$ cat src/rtl/carregador_instrucoes.sv
// Instruction memory with a length-prefixed, checksummed program loader.
// The core is held in reset until a loaded program verifies; then words are read combinationally.
module carregador_instrucoes #(
  parameter int          PROFUNDIDADE = 256,
  parameter logic [7:0]  INSTR_PADRAO = 8'h00
) (
  input  logic       Clock,
  input  logic       Reset,
  input  logic       CargaValido,
  input  logic [7:0] CargaDado,
  output logic       CargaPronto,
  input  logic [7:0] Endereco,
  output logic [7:0] InstrucaoLida,
  output logic       ResetProcessador,
  output logic       Executando,
  output logic       ErroCarga,
  output logic [2:0] estado_dbg
);

  // Handshake: a loader byte moves on a rising edge where CargaValido and
  // CargaPronto are both 1; CargaPronto depends on state only.
  typedef enum logic [2:0] {
    ESPERA_TAMANHO = 3'd0,
    CARGA          = 3'd1,
    VERIFICA       = 3'd2,
    EXECUTA        = 3'd3,
    ERRO           = 3'd4
  } estado_t;

  estado_t    estado_q, estado_d;
  logic [8:0] cont_q, cont_d;
  logic [8:0] tam_q, tam_d;
  logic [7:0] soma_q, soma_d;
  logic       erro_q, erro_d;
  logic       escreve;
  logic       transf;
  logic [7:0] mem_q [PROFUNDIDADE];

  assign CargaPronto      = (estado_q == ESPERA_TAMANHO) || (estado_q == CARGA) ||
                            (estado_q == VERIFICA);
  assign Executando       = (estado_q == EXECUTA);
  assign ResetProcessador = !Executando;
  assign ErroCarga        = erro_q;
  assign estado_dbg       = 3'(estado_q);
  assign transf           = CargaValido && CargaPronto;

  // Only words inside the current program length are visible; stale words stay hidden.
  assign InstrucaoLida = (Executando && ({1'b0, Endereco} < tam_q)) ? mem_q[Endereco]
                                                                    : INSTR_PADRAO;

  always_comb begin
    estado_d = estado_q;
    cont_d   = cont_q;
    tam_d    = tam_q;
    soma_d   = soma_q;
    erro_d   = erro_q;
    escreve  = 1'b0;
    case (estado_q)
      ESPERA_TAMANHO: begin
        if (transf) begin
          // A length byte of zero encodes a full 256-word program.
          tam_d    = {(CargaDado == 8'h00), CargaDado};
          cont_d   = 9'd0;
          soma_d   = 8'd0;
          estado_d = CARGA;
        end
      end
      CARGA: begin
        if (transf) begin
          escreve = 1'b1;
          soma_d  = soma_q + CargaDado;
          cont_d  = cont_q + 9'd1;
          if ((cont_q + 9'd1) == tam_q) estado_d = VERIFICA;
        end
      end
      VERIFICA: begin
        if (transf) begin
          if (CargaDado == soma_q) begin
            estado_d = EXECUTA;
          end else begin
            estado_d = ERRO;
            erro_d   = 1'b1;
          end
        end
      end
      default: ;
    endcase
  end

  always_ff @(posedge Clock) begin
    if (Reset) begin
      estado_q <= ESPERA_TAMANHO;
      cont_q   <= 9'd0;
      tam_q    <= 9'd0;
      soma_q   <= 8'd0;
      erro_q   <= 1'b0;
    end else begin
      estado_q <= estado_d;
      cont_q   <= cont_d;
      tam_q    <= tam_d;
      soma_q   <= soma_d;
      erro_q   <= erro_d;
    end
  end

  // Memory is not cleared by Reset; a byte arriving with Reset is dropped.
  always_ff @(posedge Clock) begin
    if (escreve && !Reset) mem_q[cont_q[7:0]] <= CargaDado;
  end

endmodule

$ cat config.mk
export PLATFORM = asap7
export DESIGN_NAME = carregador_instrucoes
export DESIGN_NICKNAME = d
export VERILOG_FILES = /design/src/rtl/carregador_instrucoes.sv
export SDC_FILE = /design/constraint.sdc
export NUM_CORES = 2
export LEC_CHECK = 0
export CAP_MARGIN = 20
export CELL_PAD_IN_SITES_DETAIL_PLACEMENT = 1
export CELL_PAD_IN_SITES_GLOBAL_PLACEMENT = 1
export CORE_MARGIN = 1
export CORE_UTILIZATION = 25
export CORNER = BC
export DETAILED_ROUTE_END_ITERATION = 8
export DONT_BUFFER_PORTS = 1
export PLACE_DENSITY_LB_ADDON = 0.1
export SKIP_CTS_REPAIR_TIMING = 1
export SLEW_MARGIN = 30
export SYNTH_ARGS = -nofsm -noshare
export SYNTH_HDL_FRONTEND = slang
export SYNTH_SLANG_ARGS = --single-unit
$ cat constraint.sdc
# times in ps, capacitances in fF
create_clock -name Clock -period 430 [get_ports Clock]
set_input_delay 64.5 -clock Clock [delete_from_list [all_inputs] [get_ports Clock]]
set_output_delay 64.5 -clock Clock [all_outputs]
set_load 1 [all_outputs]
## Yosys cells after proc, flatten, opt, wreduce, memory -nomap -nowiden

Memory sizes are Yosys's and may differ from the RTL's.
Index checks and enable logic that the tools add are counted.

| operators by class | value |
|---|---|
| bitwise gates (word level) | 1 |
| add/sub/neg operators | 2 |
| muxes and demuxes | 17 |
| order comparisons | 1 |
| reductions and logical operators | 15 |
| equal/unequal tests | 9 |

Operators by type and width:

| operator | number |
|---|---|
| 2-to-1 mux 8 bit | 3 |
| 2-to-1 mux 9 bit | 2 |
| one-hot mux 9 bit (2 select lines) | 1 |
| one-hot mux 8 bit (2 select lines) | 1 |
| 2-to-1 mux 3 bit | 5 |
| adder 9 x 1 -> 9 bit (second input constant) | 1 |
| == test 9 bit | 1 |
| < comparator 8 x 9 -> 1 bit | 1 |
| one-hot mux 3 bit (3 select lines) | 1 |
| adder 8 bit | 1 |
| == test 8 bit | 1 |
| zero test 8 bit | 1 |
| == test 3 x 2 -> 1 bit (second input constant) | 2 |
| inequality test 2 bit (second input constant) | 3 |
| AND reduction 3 bit | 2 |
| AND reduction 5 bit | 1 |
| 2-to-1 mux 1 bit | 4 |
| == test 3 x 1 -> 1 bit (second input constant) | 1 |
| logical AND 1 bit | 3 |
| zero test 3 bit | 1 |
| nonzero test 3 bit | 1 |
| zero test 1 bit | 2 |
| logical OR 1 bit | 2 |
| inequality test 2 x 1 -> 1 bit (second input constant) | 1 |
| 3 further kinds | 3 |

| storage, ports and cells | value |
|---|---|
| input bits | 19 |
| register bits after elaboration | 30 |
| memories kept | 1 |
| bits in writable memories | 2048 |

Memories:

| name | depth | bits a word | rd ports | clocked after Yosys merged registers in | write ports | line | RTL |
|---|---|---|---|---|---|---|---|
| mem_q | 256 | 8 | 1 | 0 | 1 | 37 | `logic [7:0] mem_q [PROFUNDIDADE];` |

## Logic depth before layout (Yosys ltp)

| depth | value |
|---|---|
| depth in word-level cells | 9 |
| mapped depth | 14 |
| mapped depth without buffers | 12 |

## Worst setup path before layout

Ideal clock, no wire load.

| timing | value |
|---|---|
| path kind | input port to flip-flop |
| from | input CargaDado[1] |
| to | register soma_q[7] |
| path slack | 88.9 ps |
| data arrival time | 326.0 ps |
| required time | 414.9 ps |
| library setup time | 15.1 ps |
| path buffers | 3 |
| stages on the path | 14 |
| path through | BUFx2 BUFx2 BUFx2 INVx1 FAx1 MAJx2 MAJx2 MAJx2 AO21x1 OAI21x1 FAx1 XNOR2x2 AO21x1 OA21x2 |

| on the way | value |
|---|---|
| word-level cells in the longest chain between the ends | 3 |

Ends and longest elaborated chain:

| what | line | RTL |
|---|---|---|
| from (decl) | 10 | `input logic [7:0] CargaDado,` |
| adder 8 bit | 71 | `soma_d = soma_q + CargaDado;` |
| 2-to-1 mux 8 bit | 69 | `if (transf) begin` |
| one-hot mux 8 bit (2 select lines) | 58 | `case (estado_q)` |
| to (signal assigned) | 101 | `soma_q <= soma_d;` |
| to (decl) | 33 | `logic [7:0] soma_q, soma_d;` |

Every way passes these cells. The select of a mux whose other input is x is not followed.
A chain may end at the register's enable or synchronous reset.

## Worst setup path after layout

| timing | value |
|---|---|
| from | input Endereco[1] |
| to | output InstrucaoLida[1] |

| on the way | value |
|---|---|
| word-level cells in the longest chain between the ends | 3 |

Ends and longest elaborated chain:

| what | line | RTL |
|---|---|---|
| from (decl) | 12 | `input logic [7:0] Endereco,` |
| branches (longest 2 deep; another with memory read (256 x 8 bit)) | - |  |
| 2-to-1 mux 8 bit * | 48 | `assign InstrucaoLida = (Executando && ({1'b0, Endereco} < tam_q)) ? mem_q[Endereco]` |
| to (decl) | 13 | `output logic [7:0] InstrucaoLida,` |

Every way passes the cells marked *.

==> flow_metrics.env <==
export IMPL_rrSetupSlack_ps=58
export IMPL_via_per_inst=8.62
export IMPL_rsz0062_at_grt="yes"
export IMPL_synthCells=10929
export IMPL_root_buffer="BUFx16f"
export IMPL_diodes=0
export IMPL_clkSinkCount=2078
export IMPL_fp_dieW_um=78.2
export IMPL_core_mm2=0.00578
export IMPL_grt_ovfl_total=0
export IMPL_path_cells="BUFx24 -> BUFx4f -> BUFx12f -> NOR2x2 -> BUFx6f -> BUFx12f -> AO221x1 -> OA221x2 -> OA33x2 -> OA221x2 -> AO22x2"
export IMPL_ys_top_cells_by_area="DFFHQNx1 42%, OA21x2 9.2%, AO21x1 8.9%"
export IMPL_powerDensity_mw_per_mm2=10800
export IMPL_async_flop_share_pct=0
export IMPL_layout_setup_ws_ps=-5.16
export IMPL_min_to="mem_q[77][4]"
export IMPL_die_area_mm2=0.00612
export IMPL_ctsLongestPathBuffers=4
export IMPL_placed_cell_area_mm2=0.00144
export IMPL_tightestPinTransition_ps=365
export IMPL_place_inst=11195
export IMPL_clk_pin_slew_ps=13
export IMPL_wl_per_cell_um=4.26
export IMPL_cp_slowest_stage_delay_ps=35
export IMPL_postRouteWirelength_mm=49.2
export IMPL_grt_total_usage_pct=9.11
export IMPL_crit_path_end_kind="output pin"
export IMPL_grt_pass1_vias=87478
export IMPL_pre_cts_slack_ps=-17.1
export IMPL_ys_ff_latch=2078
export IMPL_failed_checks="max-slew violations, negative setup slack"
export IMPL_start_kind="input port"
export IMPL_synth_seq_area_share_pct=41.7
export IMPL_hold_viol=0
export IMPL_cts_htree_levels=4
export IMPL_numCtsBuffers=134
export IMPL_crit_type="input port to output pin"
export IMPL_max_freq_mhz=2300
export IMPL_leakagePower_nw=1060
export IMPL_nNetsFinal=10493
export IMPL_synth_top_area_cell="DFFHQNx1"
export IMPL_use_m4_pct=1.32
export IMPL_clk_latency_ps=104
export IMPL_status="finished with violations"
export IMPL_final_cell_mix="2,078 x DFFHQNx1, 1,466 x AO21x1, 1,328 x NAND2x1"
export IMPL_finalSetupViolCount=7
export IMPL_layout_commonest_cell="DFFHQNx1"
export IMPL_slowest_stage="OA33x2"
export IMPL_reg2regPathDepth=7
export IMPL_critPathRequiredTime_ps=366
export IMPL_ys_flop_type="DFFHQNx1"
export IMPL_synth_distinct_cells=48
export IMPL_r2r_start="estado_dbg[0]"
export IMPL_use_m2_pct=22.9
export IMPL_arrival_ps=371
export IMPL_slew_viol_final=74
export IMPL_ioPinCount=34
export IMPL_start_util_pct=25.1
export IMPL_critPathTopFamily="compound AO/OA/AOI/OAI gates"
export IMPL_num_rows=281
export IMPL_final_area_mm2=0.00154
export IMPL_hpwl_mm=31.9
export IMPL_fin_worst_skew_ps=11.2
export IMPL_worstHoldStart="CargaDado[4]"
export IMPL_peakVddDrop_v=0.00455
export IMPL_hold_path_depth=1
export IMPL_yosysWarningCount=1
export IMPL_cts_tree="done"
export IMPL_place_congestion=0.559
export IMPL_instances_no_fill=11547
export IMPL_post_route_period_util_pct=101
export IMPL_grt_use_m3_pct=18.9
export IMPL_critical_path_buf_inv_count=5
export IMPL_grt_max_degree=121
export IMPL_synth_nets=10952
export IMPL_vias=99583
export IMPL_drive_above_1_share_pct=33.2
export IMPL_relSlewSlack_pct=-14.1
export IMPL_fin_crit_ps=435
export IMPL_post_route_drc_count=0
export IMPL_synth_top_area_share_pct=41.7
export IMPL_hold_class="input port to register"
export IMPL_path_max_fanout=15
export IMPL_grt_pass1_wl_mm=65.8
export IMPL_die_y_um=78.2
export IMPL_ant_nets=0
export IMPL_synth_cell_area_mm2=0.00145
export IMPL_first_iter_violations=1926
export IMPL_io_buffers=0
export IMPL_grt_busiest_layer="M2"
export IMPL_maxCapViolations=0
export IMPL_r2r_end="mem_q[145][4]"
export IMPL_drt_pass1_iter_count=5
export IMPL_syn_avg_cell_area_um2=0.133
export IMPL_area_growth_synth_to_final_pct=5.76
## Yosys cell counts (25+ instances only)
master       n
AND2x2     234
AND2x4      25
AND3x1      99
AO21x1    1469
AO21x2      40
AO221x1    191
AOI211x1   178
BUFx2      811
BUFx3      182
BUFx4f      37
BUFx6f      87
DFFHQNx1  2078
INVx1      381
NAND2x1   1328
NOR2x1     955
OA211x2    400
OA21x2    1309
OA221x2    109
OA33x2      46
OAI21x1    300
OR2x2      492
OR3x1       48
## worst max-delay path by stage
| stage | from | end | slack (ps) | depth (start not counted) |
|---|---|---|---|---|
| after floorplan | CargaDado[1] | soma_q[7] | 89 | 14 |
| after global placement | Endereco[0] | InstrucaoLida[0] | -16 | 11 |
| after detailed placement | Endereco[0] | InstrucaoLida[0] | -17 | 11 |
| after CTS | estado_dbg[2] | InstrucaoLida[7] | -50 | 6 |
| after global routing | Endereco[1] | InstrucaoLida[4] | -16 | 12 |
| final | Endereco[1] | InstrucaoLida[1] | -5 | 11 |
## kinds of logic (layout without fill, tap and decap cells)
group / count (synthesis) / after routing / synth area share, %
AND/OR/NAND/NOR: 3235 / 3235 / 19.7
buffers and inverters: 1503 / 1135 / 7.55
flip-flops: 2078 / 2078 / 41.7
adder cells (fa/ha/maj): 8 / 8 / 0.0924
XOR/XNOR: 20 / 20 / 0.221
AO/OA/AOI/OAI: 4085 / 4085 / 30.7
## power breakdown
group,switching [mW],internal [mW],total (mW)
Combinational,0.812,0.605,1.42
Sequential,0.0251,7.30,7.33
Clock,2.95,4.92,7.87
## through the flow
stage | utilization [%] | power (mW) | hold slack (ps) | setup TNS, ps
floorplan | - | 8.57 | 38.0 | 0
CTS | 26.2 | 16.6 | -66.4 | -301
global placement | 24.9 | 8.88 | 39.8 | -77.8
global route | 26.6 | 17.0 | 1.23 | -97.6
finish | 26.6 | 16.6 | 8.87 | -19.8
detailed placement | 24.9 | 8.89 | 39.9 | -74.3
## sequential cells by signal (all words and copies together) (netlist names)
name        flops
tam_q           9
mem_q        2048
soma_q          8
ErroCarga       1
estado_dbg      3
cont_q          9
## final cells by class
cell class | count | area, um2
fill | 27551 | 4240
multi-input combinational | 7348 | 737
sequential | 2078 | 606
timing repair buffer | 525 | 73.3
clock buffer | 203 | 70.8
tap | 986 | 28.8
inverter | 383 | 17.4
clock inverter | 24 | 2.42
## per-layer routing
layer	vias to the layer above	wire (um)	share of wire, %
M1	36155	-	-
M2	59831	22400	46
M3	3298	23900	49
M4	299	2230	4.5
M5	0	644	1.3
M6	0	0	0
M7	-	0	0
No activity file was read; power rests on OpenSTA's default activity.
